<file path="config.mk">
export PLATFORM = asap7
export DESIGN_NAME = intr_dispatch
export DESIGN_NICKNAME = d
export VERILOG_FILES = /design/src/rtl/intr_dispatch.sv
export SDC_FILE = /design/constraint.sdc
export NUM_CORES = 1
export LEC_CHECK = 0
export BUFFER_PORTS_ARGS = -buffer_cell BUFx4_ASAP7_75t_R
export CORE_ASPECT_RATIO = 0.9
export CORE_MARGIN = 2.5
export CORE_UTILIZATION = 50
export CORNER = BC
export CTS_CLUSTER_DIAMETER = 15
export DETAILED_ROUTE_END_ITERATION = 10
export PLACE_DENSITY_LB_ADDON = 0.3
export SETUP_SLACK_MARGIN = 30.0
export SYNTH_ARGS = -nofsm -noshare
export SYNTH_HDL_FRONTEND = slang
export SYNTH_SLANG_ARGS = --single-unit
export TNS_END_PERCENT = 10
</file>
<file path="constraint.sdc">
# times in ps, capacitances in fF
create_clock -name clk -period 260 [get_ports clk]
set_clock_uncertainty 20 [all_clocks]
set_input_delay 26 -clock clk [delete_from_list [all_inputs] [get_ports clk]]
set_output_delay 26 -clock clk [all_outputs]
set_load 0.5 [all_outputs]
</file>
<file path="src/rtl/intr_dispatch.sv">
// Interrupt dispatcher: pushes the interrupted PC on a small return stack, redirects
// to a per-line vector, and restores the PC on return-from-interrupt.
module intr_dispatch #(
    parameter int                   PC_WIDTH   = 10,
    parameter int                   DEPTH      = 4,
    parameter logic [PC_WIDTH-1:0]  VEC_BASE   = 10'h3C0,
    parameter int                   VEC_STRIDE = 4
) (
    input  logic                clk,
    input  logic                reset,
    input  logic [7:0]          intr_active,
    input  logic [PC_WIDTH-1:0] pc_current,
    input  logic                s_return_intr,
    output logic                s_intr_jump,
    output logic                s_intr_ret,
    output logic [PC_WIDTH-1:0] pc_target,
    output logic [2:0]          intr_level,
    output logic                s_stack_full,
    output logic                s_err_overflow,
    output logic                s_err_underflow
);

    // state | meaning
    // IDLE  | waiting for an eligible request or a RETI
    // SAVE  | push return PC and line, mark line in service
    // JUMP  | one-cycle pulse, pc_target = line vector
    // RET   | one-cycle pulse, pc_target = popped return PC
    typedef enum logic [1:0] {ST_IDLE, ST_SAVE, ST_JUMP, ST_RET} state_t;

    state_t              r_state;
    state_t              w_next;
    logic [2:0]          r_level;
    logic [2:0]          r_cand;
    logic [7:0]          r_in_service;
    logic [PC_WIDTH-1:0] r_stack_pc [DEPTH];
    logic [2:0]          r_stack_ln [DEPTH];
    logic                r_err_ovf;
    logic                r_err_udf;

    logic [7:0]          w_pending;
    logic                w_any;
    logic [2:0]          w_cand;
    logic [2:0]          w_top_ln;
    logic [PC_WIDTH-1:0] w_pop_pc;
    logic [PC_WIDTH-1:0] w_vec;
    logic                w_full;
    logic                w_eligible;
    logic                w_do_ret;
    logic                w_set_ovf;
    logic                w_set_udf;

    always_comb begin
        w_pending = intr_active & ~r_in_service;
        w_any     = |w_pending;
        w_cand    = '0;
        for (int i = 7; i >= 0; i--) begin
            if (w_pending[i]) w_cand = 3'(i);
        end
    end

    // RET is entered with r_level already decremented, so the popped entry sits at r_level.
    always_comb begin
        w_top_ln = '0;
        w_pop_pc = '0;
        for (int i = 0; i < DEPTH; i++) begin
            if (r_level == 3'(i + 1)) w_top_ln = r_stack_ln[i];
            if (r_level == 3'(i))     w_pop_pc = r_stack_pc[i];
        end
    end

    assign w_full     = (r_level == 3'(DEPTH));
    assign w_eligible = (r_level == 3'd0) || (w_cand < w_top_ln);
    assign w_vec      = VEC_BASE + PC_WIDTH'(r_cand) * PC_WIDTH'(VEC_STRIDE);

    always_comb begin
        w_next    = r_state;
        w_do_ret  = 1'b0;
        w_set_ovf = 1'b0;
        w_set_udf = 1'b0;
        case (r_state)
            ST_IDLE: begin
                if (s_return_intr) begin
                    if (r_level != 3'd0) begin
                        w_next   = ST_RET;
                        w_do_ret = 1'b1;
                    end else begin
                        w_set_udf = 1'b1;
                    end
                end else if (w_any && w_eligible) begin
                    if (w_full) w_set_ovf = 1'b1;
                    else        w_next    = ST_SAVE;
                end
            end
            ST_SAVE: w_next = ST_JUMP;
            ST_JUMP: w_next = ST_IDLE;
            ST_RET:  w_next = ST_IDLE;
            default: w_next = ST_IDLE;
        endcase
    end

    always_ff @(posedge clk or posedge reset) begin
        if (reset) begin
            r_state      <= ST_IDLE;
            r_level      <= '0;
            r_cand       <= '0;
            r_in_service <= '0;
            r_err_ovf    <= 1'b0;
            r_err_udf    <= 1'b0;
            for (int i = 0; i < DEPTH; i++) begin
                r_stack_pc[i] <= '0;
                r_stack_ln[i] <= '0;
            end
        end else begin
            r_state <= w_next;
            if (r_state == ST_IDLE) r_cand <= w_cand;
            if (w_set_ovf) r_err_ovf <= 1'b1;
            if (w_set_udf) r_err_udf <= 1'b1;
            if (r_state == ST_SAVE) begin
                for (int i = 0; i < DEPTH; i++) begin
                    if (r_level == 3'(i)) begin
                        r_stack_pc[i] <= pc_current;
                        r_stack_ln[i] <= r_cand;
                    end
                end
                r_in_service[r_cand] <= 1'b1;
                r_level              <= r_level + 3'd1;
            end
            if (w_do_ret) begin
                r_in_service[w_top_ln] <= 1'b0;
                r_level                <= r_level - 3'd1;
            end
        end
    end

    always_comb begin
        s_intr_jump     = (r_state == ST_JUMP);
        s_intr_ret      = (r_state == ST_RET);
        pc_target       = '0;
        if (r_state == ST_JUMP)     pc_target = w_vec;
        else if (r_state == ST_RET) pc_target = w_pop_pc;
        intr_level      = r_level;
        s_stack_full    = w_full;
        s_err_overflow  = r_err_ovf;
        s_err_underflow = r_err_udf;
    end

endmodule

</file>
# Word level (Yosys, flattened, before mapping)

Cells that the tools add are included.

Add/sub/neg operators: 3
$lt $le $gt $ge: 5
Eq/ne operators: 10
Mux-type cells: 41
Bitwise gates (word level): 5
Reductions and logical operators: 15

Operators with widths:

| cell                                                 | count |
|---|---|
| two-way mux 10 bit                                   | 6 |
| two-way mux 3 bit                                    | 14 |
| AND 8 bit                                            | 2 |
| two-way mux 8 bit                                    | 2 |
| NOT 8 bit                                            | 2 |
| two-way mux 1 bit                                    | 12 |
| != test 3 bit (second input constant)                | 3 |
| adder 7 x 6 -> 8 bit (first input constant)          | 1 |
| < comparator 3 x 4 -> 1 bit (second input constant)  | 2 |
| two-way mux 2 bit                                    | 4 |
| bitwise OR 8 bit                                     | 1 |
| AND reduction 2 bit                                  | 4 |
| OR reduction 8 bit                                   | 1 |
| demux 1 bit (select 3 bit)                           | 2 |
| == test 3 x 2 -> 1 bit (second input constant)       | 2 |
| >= comparator 3 x 1 -> 1 bit (second input constant) | 2 |
| case mux 2 bit (3 select lines)                      | 1 |
| == test 2 bit (second input constant)                | 2 |
| adder 3 x 1 -> 3 bit (second input constant)         | 1 |
| == test 3 x 1 -> 1 bit (second input constant)       | 1 |
| == test 3 bit (second input constant)                | 1 |
| logical AND 1 bit                                    | 3 |
| zero test 3 bit                                      | 1 |
| < comparator 3 bit                                   | 1 |
| 8 further kinds                                      | 8 |

Bits in registers: 70
Bits of input ports: 21
Output and inout bits: 18

# Depth between registers and ports, before layout

Gate-level depths: netlist of the first run.

Word-level depth: 16
Mapped depth: 8
Gate-level depth less buffers: 6

# Worst setup path before layout of the first run

No wires, ideal clock.

Kind: reg2out
Start point: register r_level[1], in the netlist intr_level[1]
End point: output pc_target[2]
Data arrival time: 182.4 ps
Data required time: 214.0 ps
Slack: 31.6 ps
Cell stages (with the launch flop): 7
Cell sequence: DFFASRHQNx1 > BUFx2 > BUFx2 > AND2x2 > AO32x1 > OR3x1 > OA211x2

Word-level cells in the longest chain between the ends: 7

Ends and longest elaborated chain:

| what                            | RTL line | source |
|---|---|---|
| start: declaration              | 32       | `logic [2:0] r_level;` |
| start signal: assignment        | 126      | `r_level <= r_level + 3'd1;` |
| start signal: assignment        | 130      | `r_level <= r_level - 3'd1;` |
| zero test 3 bit                 | 67       | `if (r_level == 3'(i)) w_pop_pc = r_stack_pc[i];` |
| two-way mux 10 bit (3 in a row) | 67       |  |
| two-way mux 10 bit *            | 67       |  |
| two-way mux 10 bit *            | 140      | `else if (r_state == ST_RET) pc_target = w_pop_pc;` |
| two-way mux 10 bit *            | 139      | `if (r_state == ST_JUMP) pc_target = w_vec;` |
| end: declaration                | 16       | `output logic [PC_WIDTH-1:0] pc_target,` |

Every way passes the cells marked *; elsewhere a longest branch is shown, timed or not.

# Worst setup path after layout of the first run

Ends and elaborated chain as after synthesis.

==> results.sh, run 1 <==
export IMPL_cts_tree="built"
export IMPL_vias=4396
export IMPL_drcViolationCount=0
export IMPL_routed_wl_um=1280
export IMPL_crit_required_ps=214
export IMPL_yosysWarnings=1
export IMPL_first_pass_iters=4
export IMPL_grt_max_degree=46
export IMPL_wl_per_cell_um=2.11
export IMPL_finalNetCount=552
export IMPL_leakage_nw=36.8
export IMPL_syn_inst=380
export IMPL_tns_ps=-116
export IMPL_clockBufferDepth=2
export IMPL_htreeDepth=3
export IMPL_fmax_ghz=3.63
export IMPL_peakVddDrop_mv=13.3
export IMPL_die_y_um=15.0
export IMPL_clk_pin_slew_ps=18
export IMPL_cp_end_kind="output port"
export IMPL_status="finished, violations left"
export IMPL_slew_viol_final=0
export IMPL_core_sq_um=108
export IMPL_insertion_delay_ps=47
export IMPL_vias_per_cell=7.23
export IMPL_die_x_um=16.2
export IMPL_die_area_sq_um=243
export IMPL_period_share_pct=106
export IMPL_synth_seq_cells=70
export IMPL_synth_common_cells="DFFASRHQNx1 (70), OA21x2 (56), NAND2x1 (53)"
export IMPL_fin_util_pct=66.0
export IMPL_cts_root_buf="BUFx4"
export IMPL_arrival_ps=230
export IMPL_tightestPinTransition_ps=88.5
export IMPL_multi_input_area_sq_um=26.7
export IMPL_async_reset_ff_share_pct=100
export IMPL_synthTopCellsByArea="DFFASRHQNx1 (47%), OA21x2 (10%), NAND2x1 (8.3%)"
export IMPL_p_per_area_nw_per_um2=38700
export IMPL_port_buffers=38
export IMPL_seq_area_sq_um=26.5
export IMPL_rows=36
export IMPL_routabilityCongestion=0.560
export IMPL_synth_flop_cell="DFFASRHQNx1"
export IMPL_grt_usage_pct=6.32
export IMPL_worst_slack_ps=-15.7
export IMPL_ant_nets=0
export IMPL_diodes=0
export IMPL_syn_avg_cell_area_sq_um=0.147
export IMPL_grt_pass1_vias=3820
export IMPL_flow_area_growth_from_synthesis_pct=26.9
export IMPL_initial_core_util_pct=52.0
export IMPL_hold_ws_ps=1.37
export IMPL_violations="negative setup slack"
export IMPL_path_max_fanout=5
export IMPL_worstSetupPathType="flop to output port"
export IMPL_synth_most_common_cell="DFFASRHQNx1"
export IMPL_worstHoldPathType="primary input to flop"
export IMPL_grt_first_pass_wirelength_um=2000
export IMPL_synth_top_area_cell="DFFASRHQNx1"
export IMPL_cts_inserted_buffers=9
export IMPL_synth_top_area_share_pct=47.4
export IMPL_rsz0062_at_grt="true"
export IMPL_maxSlewHeadroom_pct=72.4
export IMPL_ios=39
export IMPL_cp_start_kind="flop"
export IMPL_synth_area_sq_um=56.0
export IMPL_dpl_hpwl_um=920
export IMPL_min_period_ps=276
export IMPL_drt_iter0_markers=133
export IMPL_yosysUniqueCellTypes=31
export IMPL_hold_viol_final=0
export IMPL_drive_gt1_share_pct=39.6
export IMPL_grt_overflow=0
export IMPL_finalSetupViolCount=10
export IMPL_yosysSeqAreaShare_pct=47.4
export IMPL_drv_cap=0
export IMPL_clock_sinks=70
export IMPL_nFillCells=547
==> area by class of cell <==
cell class | count | share of cell area [%]
tap | 72 | 2.96
tie | 70 | 4.31
clock buffer | 12 | 1.97
inverter | 32 | 2.20
timing repair buffer | 94 | 13.2
multi-input combinational | 254 | 37.6
sequential | 70 | 37.4
clock inverter | 4 | 0.493
==> path summary, 6_finish.rpt <==
kind | start | end | slack, ps | cells after the start
worst min register to register | r_in_service[7] | r_in_service[7] | 24 | 1
min in group asynchronous | reset | r_stack_pc[0] | 2 | 4
worst max register to register | intr_level[1] | s_err_overflow | 12 | 8
worst max-delay path | intr_level[1] | pc_target[2] | -16 | 6
worst min-delay path | intr_active[1] | r_cand[1] | 1 | 4
max in group asynchronous | reset | r_stack_pc[7] | 151 | 5
==> flip-flops by register name, indices dropped and copies added, names as in the netlist <==
register / cells
r_in_service: 8
s_err_underflow: 1
r_state: 2
r_cand: 3
r_stack_ln: 12
intr_level: 3
s_err_overflow: 1
r_stack_pc: 40
==> metrics by stage <==
stage | instance area [sq um] | power [mW] | setup slack (ps) | cells
global placement | 65.1 | 2.30 | 17.1 | 555
finish | 71.0 | 2.75 | -15.7 | 608
floorplan | 59.0 | 2.08 | 31.6 | 449
detailed placement | 65.1 | 2.32 | 14.2 | 555
global route | 71.0 | 2.83 | -21.2 | 608
CTS | 70.7 | 2.72 | -15.9 | 608
==> routing by layer <==
metal,wire (um),part of all wire (%),up-vias,global-route usage [%]
M5,41,3.2,0,1.79
M1,-,-,1571,-
M3,618,48,332,12.1
M6,0,0,0,0
M4,178,14,33,2.60
M7,0,0,-,0
M2,445,35,2460,14.4
==> worst max-delay path, cell delays in order, from the launching register on <==
cell,delay [ps]
DFFASRHQNx1,57
BUFx3,25
AND3x2,18
AO32x1,22
OR3x1,20
OA211x2,27
BUFx6f,13
==> cells in the final DEF, fill, tap and decap left out, drive strengths merged, types with 2 or more instances in the layout <==
cell type / Yosys / routed
BUF: 23 / 106
AND4: 5 / 5
NAND2: 53 / 53
AO221: 6 / 6
AND3: 8 / 8
OR2: 2 / 2
AND2: 18 / 18
AO222: 2 / 2
OR3: 12 / 12
OAI22: 13 / 13
NOR2: 8 / 8
INV: 32 / 36
OA211: 8 / 8
DFFASRHQN: 70 / 70
AO22: 4 / 4
AOI22: 11 / 11
AO21: 29 / 29
OR4: 8 / 8
AO32: 6 / 6
TIEHI: 1 / 70
OA21: 56 / 56
==> logic make-up after synthesis <==
kind of cell	count (synthesis)	share of synthesized area [%]
buffers and inverters	55	5.89
xor gates and xnor gates	2	0.573
other	1	0.0781
and+or+nand+nor	114	18.2
AOI/OAI and AO/OA	138	27.9
DFF	70	47.4
==> power by group <==
| group | total, mW | switching [mW] | internal [mW] |
|---|---|---|---|
| Sequential | 0.906 | 0.177 | 0.729 |
| Clock | 0.294 | 0.153 | 0.141 |
| Combinational | 1.55 | 0.718 | 0.831 |
==> timing repair <==
| action | 4_1_cts | 5_1_grt |
|---|---|---|
| setup buffers | 10 | 0 |
| endpoints found under the setup margin | 23 | 38 |
| gates resized for setup | 32 | 7 |
| endpoints found under the hold margin | 70 | 0 |
| cloned | 1 | 0 |
| pin swaps | 20 | 11 |
| hold buffers | 26 | 0 |
Note: power is estimated with default switching activity, not from simulation.
==> run 2: changes to the inputs <==
CORE_ASPECT_RATIO = unset   (was 0.9)
PLACE_DENSITY = 0.71   (was unset)
PLACE_DENSITY_LB_ADDON = unset   (was 0.3)
SLEW_MARGIN = 10   (was unset)
==> run 2 against run 1 <==
  * The run still ends with negative setup slack unresolved
  * Cell area is 0.82% higher
  * Core utilization is 0.27 points higher
  * Clock power is 15% lower
  * Sequential cell count stayed put
  * Critical endpoint is now pc_target[8]
==> results.sh, run 2 (same netlist as run 1, synthesis figures left out) <==
export IMPL_rsz0062_at_grt="true"
export IMPL_status="finished, violations left"
export IMPL_final_cell_mix="DFFASRHQNx1 (70), TIEHIx1 (70), OA21x2 (56), NAND2x1 (51), BUFx2 (46)"
export IMPL_largest_reg_flops=40
export IMPL_leakage_nw=36.9
export IMPL_vias=4363
export IMPL_clk_pin_slew_ps=29
export IMPL_slowest_stage="DFFASRHQNx1"
export IMPL_ios=39
export IMPL_busiest_layer="M2"
export IMPL_first_pass_iters=4
export IMPL_critPathTopFamily="buffers and inverters"
export IMPL_reg_largest_list="r_stack_pc x40, r_stack_ln x12, r_in_service x8"
export IMPL_drt_iter0_markers=142
export IMPL_wl_per_cell_um=2.12
export IMPL_hold_viol_final=0
export IMPL_peakVddDrop_mv=12.7
export IMPL_die_area_sq_um=243
export IMPL_die_x_um=15.6
export IMPL_die_y_um=15.6
export IMPL_finalNetCount=564
export IMPL_port_buffers=38
export IMPL_cp_start_kind="flop"
export IMPL_ant_nets=0
export IMPL_tightestPinTransition_ps=123
export IMPL_drv_cap=0
export IMPL_grt_overflow=0
export IMPL_fmax_ghz=3.66
export IMPL_grtUsagem3_pct=13.1
export IMPL_grt_first_pass_wirelength_um=2070
export IMPL_m2_usage_pct=14.5
export IMPL_maxSlewHeadroom_pct=61.5
export IMPL_grt_usage_pct=6.51
export IMPL_clock_sinks=70
export IMPL_finalSetupViolCount=10
export IMPL_core_sq_um=108
export IMPL_top_register="r_stack_pc"
export IMPL_min_period_ps=273
export IMPL_worstSetupPathType="flop to output port"
export IMPL_routed_wl_um=1320
export IMPL_hold_ws_ps=3.21
export IMPL_worst_slack_ps=-13.0
export IMPL_dpl_hpwl_um=948
export IMPL_finalPower_mw=2.72
export IMPL_rows=38
export IMPL_path_buf_inv=4
export IMPL_cts_root_buf="BUFx2"
export IMPL_cts_inserted_buffers=9
export IMPL_grt_pass1_vias=3906
export IMPL_violations="negative setup slack"
export IMPL_drive_gt1_share_pct=41.2
export IMPL_worstPathCellList="BUFx6f -> AND3x4 -> BUFx3 -> BUFx3 -> AO221x1 -> AND2x2 -> BUFx6f"
export IMPL_crit_required_ps=214
export IMPL_drcViolationCount=0
export IMPL_cp_end_kind="output port"
export IMPL_vias_per_cell=6.99
export IMPL_arrival_ps=227
export IMPL_worstHoldPathType="primary input to flop"
export IMPL_grt_use_m4_pct=1.93
export IMPL_crit_path_max_incr_delay_ps=55
export IMPL_period_share_pct=105
export IMPL_diodes=0
export IMPL_path_max_fanout=7
export IMPL_slew_viol_final=0
export IMPL_grt_max_degree=34
export IMPL_routabilityCongestion=0.582
export IMPL_p_per_area_nw_per_um2=37900
export IMPL_clockBufferDepth=2
export IMPL_insertion_delay_ps=48
export IMPL_flow_area_growth_from_synthesis_pct=27.9
export IMPL_htreeDepth=3
export IMPL_cts_tree="built"
export IMPL_initial_core_util_pct=51.8
==> run 2: changes by cell type in the layout (fill, tap and decap cells not counted), moves of 2 or more <==
cell	before	now
BUFx2	28	46
BUFx4	39	31
INVx4	0	2
BUFx6f	18	15
BUFx3	18	21
==> run 2: path summary, 6_finish.rpt <==
check                                start         endpoint  slack [ps]  cells past startpoint
max in group asynchronous            reset    r_stack_pc[0]         154                      5
max reg2reg                  intr_level[0]       r_state[0]          13                      7
min reg2reg                r_in_service[7]  r_in_service[7]          22                      1
min                          pc_current[7]   r_stack_pc[17]           3                      4
min in group asynchronous            reset    r_stack_ln[1]           4                      4
max                          intr_level[1]     pc_target[8]         -13                      7
==> run 2: per-layer routing <==
layer,up-vias,routed length (um)
M1,1595,-
M2,2421,463
M3,299,658
M4,48,154
M5,0,45
M6,0,0
M7,-,0
==> run 2: layout make-up <==
type / instances / area, sq um
Fill cell: 572 / 36.4
Multi-Input combinational cell: 254 / 26.7
Sequential cell: 70 / 26.5
Timing Repair Buffer: 106 / 10.1
Tie cell: 70 / 3.06
Tap cell: 76 / 2.22
Inverter: 32 / 1.56
Clock buffer: 10 / 0.889
Clock inverter: 6 / 0.525
==> run 2: report_power, final <==
| group | internal (mW) | total [mW] | switching (mW) |
|---|---|---|---|
| Combinational | 0.838 | 1.56 | 0.723 |
| Clock | 0.0885 | 0.251 | 0.162 |
| Sequential | 0.727 | 0.905 | 0.179 |
| Total | 1.65 | 2.72 | 1.06 |
==> run 2: stage by stage <==
step                utilization, %  cell area, sq um  setup TNS (ps)  cells  setup WS, ps
floorplan                        -              59.0               0    449          31.6
global placement              60.4              65.3               0    559          26.0
detailed placement            60.4              65.3               0    559          24.8
CTS                           65.7              71.0           -82.3    616         -12.6
global route                  66.3              71.6            -165    624         -20.4
finish                        66.3              71.6           -85.4    624         -13.0
==> run 2: tightest hold or removal path: stages <==
cell and delay, ps:
BUFx2 10, BUFx4 17, BUFx2 16, OA21x2 17
==> run 2: what timing repair did <==
item / CTS / global route
setup buffers: 12 / 0
pin swaps: 19 / 4
hold endpoints to repair: 77 / 20
hold buffers: 28 / 8
resized for setup: 34 / 2
endpoints found under the setup margin: 13 / 20
cloned: 1 / 0
==> run 3: changes to the inputs <==
GPL_TIMING_DRIVEN = 0   (was unset)
REMOVE_ABC_BUFFERS = 1   (was unset)
==> run 3 against run 2 <==
  * Worst setup slack worse by 4.8 ps
  * Cell count shrank 0.48%
  * Sequential cell count did not move
  * Total power increased by 6.0%
  * Core utilization is 1.4 points higher
  * Global-route usage up 0.14 points
  * Fmax is 1.7% lower
  * Non-clock buffer count fell by 4
  * Die area did not move
  * Critical path type unchanged
  * The run still ends with negative setup slack unresolved
  * Largest cell class unchanged
  * Wire length up 4.8%
==> results.sh, run 3 (same netlist as run 1, synthesis figures left out) <==
export IMPL_status="finished, violations left"
export IMPL_violations="negative setup slack"
export IMPL_instances_no_fill=621
export IMPL_route_m3_wl_um=648
export IMPL_drive_gt1_share_pct=41.5
export IMPL_routabilityCongestion=0.565
export IMPL_pwr_share_seq_pct=31.1
export IMPL_grt_pass1_vias=3963
export IMPL_maxSlewHeadroom_pct=61.2
export IMPL_cp_end_kind="output port"
export IMPL_tightestPinTransition_ps=124
export IMPL_die_y_um=15.6
export IMPL_insertion_delay_ps=47
export IMPL_top_layer_used="M5"
export IMPL_grt_overflow=0
export IMPL_worstHoldPathType="primary input to flop"
export IMPL_clock_sinks=70
export IMPL_grt_first_pass_wirelength_um=2090
export IMPL_path_max_fanout=6
export IMPL_leakage_nw=38.4
export IMPL_clockBufferDepth=2
export IMPL_clk_pin_slew_ps=26
export IMPL_fin_area_sq_um=73.1
export IMPL_p_per_area_nw_per_um2=39400
export IMPL_finalSetupViolCount=10
export IMPL_drcViolationCount=0
export IMPL_finalNetCount=561
export IMPL_routed_wl_um=1390
export IMPL_sw_frac_of_total_pct=37.7
export IMPL_port_buffers=38
export IMPL_vias_per_cell=7.21
export IMPL_diodes=0
export IMPL_worst_slack_ps=-17.8
export IMPL_arrival_ps=232
export IMPL_wl_per_cell_um=2.23
export IMPL_r2r_slack_ps=3
export IMPL_drv_cap=0
export IMPL_die_area_sq_um=243
export IMPL_vias=4479
export IMPL_worstSetupPathType="flop to output port"
export IMPL_grt_max_degree=37
export IMPL_final_cell_mix="DFFASRHQNx1 (70), TIEHIx1 (70), OA21x2 (56), NAND2x1 (48), BUFx2 (41)"
export IMPL_largest_reg_flops=40
export IMPL_p_int_mw=1.79
export IMPL_power_frac_clock_pct=10.6
export IMPL_hold_viol_final=0
export IMPL_reg_largest_list="r_stack_pc x40, r_stack_ln x12, r_in_service x8"
export IMPL_period_share_pct=107
export IMPL_cp_start_kind="flop"
export IMPL_peakVddDrop_mv=12.3
export IMPL_hold_ws_ps=3.87
export IMPL_tns_ps=-98.4
export IMPL_rows=38
export IMPL_place_area_sq_um=63.6
export IMPL_core_sq_um=108
export IMPL_drt_iter0_markers=170
export IMPL_grt_usage_pct=6.65
export IMPL_initial_core_util_pct=51.8
export IMPL_dp_cells=541
export IMPL_drt_m2_wl_um=504
export IMPL_slew_viol_final=0
export IMPL_netSwitchingPower_mw=1.09
export IMPL_die_x_um=15.6
export IMPL_ios=39
export IMPL_rsz0062_at_grt="true"
export IMPL_dpl_hpwl_um=855
export IMPL_flow_area_growth_from_synthesis_pct=30.7
export IMPL_cts_root_buf="BUFx2"
export IMPL_nFillCells=598
export IMPL_htreeDepth=3
export IMPL_ant_nets=0
export IMPL_pwr_share_comb_pct=58.3
export IMPL_top_register="r_stack_pc"
export IMPL_finalPower_mw=2.88
export IMPL_fmax_ghz=3.60
export IMPL_first_pass_iters=4
export IMPL_cts_tree="built"
export IMPL_wl_m4_um=181
export IMPL_min_period_ps=278
export IMPL_fin_util_pct=67.7
export IMPL_crit_required_ps=214
export IMPL_cts_inserted_buffers=9
export IMPL_place_ws_ps=-90.7
-- run 3: changes by cell type in the layout (fill, tap and decap cells not counted), sizes merged --
cell and change:
INV -5, BUF +1, NAND2 +1
-- run 3: metal layers --
layer,global-route usage (%),vias up
M1,-,1590
M2,15.5,2503
M3,12.3,346
M4,2.29,40
M5,2.52,0
M6,0,0
M7,0,-
-- run 3: timing repair --
| item | in CTS | in global routing |
|---|---|---|
| gates resized for setup | 49 | 11 |
| setup buffers | 30 | 3 |
| endpoints found under the hold margin | 80 | 7 |
| cloned | 0 | 1 |
| endpoints found under the setup margin | 82 | 74 |
| hold buffers | 27 | 3 |
| pin swaps | 24 | 14 |
-- run 3: layout make-up --
| type | count | area (sq um) | share of cell area [%] |
|---|---|---|---|
| clock buffers | 15 | 1.74 | 2.37 |
| clock inverters | 1 | 0.0729 | 0.0997 |
| inverters | 32 | 1.60 | 2.19 |
| multi-input cells | 255 | 27.3 | 37.3 |
| flip-flops and latches | 70 | 26.5 | 36.3 |
| well taps | 76 | 2.22 | 3.03 |
| tie cells | 70 | 3.06 | 4.19 |
| repair buffers | 102 | 10.6 | 14.5 |
-- run 3: worst paths after layout --
check                                   to             from  cells after the start
setup reg to reg                r_state[0]    intr_level[1]                      8
hold / removal              r_stack_pc[21]    pc_current[1]                      4
max in group asynchronous   r_stack_pc[37]            reset                      5
min in group asynchronous   r_stack_pc[39]            reset                      4
hold reg to reg            r_in_service[7]  r_in_service[7]                      1
setup / recovery              pc_target[3]    intr_level[1]                      7
-- run 3: worst max-delay path, cell delays in order (launching register included) --
cell and delay [ps]:
DFFASRHQNx1 50, BUFx6f 21, BUFx6f 14, AND2x4 14
AO32x1 23, OR3x1 21, OA211x2 28, BUFx6f 13
-- run 3: power by group through the flow --
stage / Sequential (mW) / Clock, mW / Combinational (mW)
global placement: 0.982 / 0 / 1.28
CTS: 0.903 / 0.307 / 1.62
floorplan: 0.949 / 0 / 1.07
finish: 0.896 / 0.305 / 1.68
detailed placement: 0.983 / 0 / 1.29
global route: 0.907 / 0.323 / 1.74
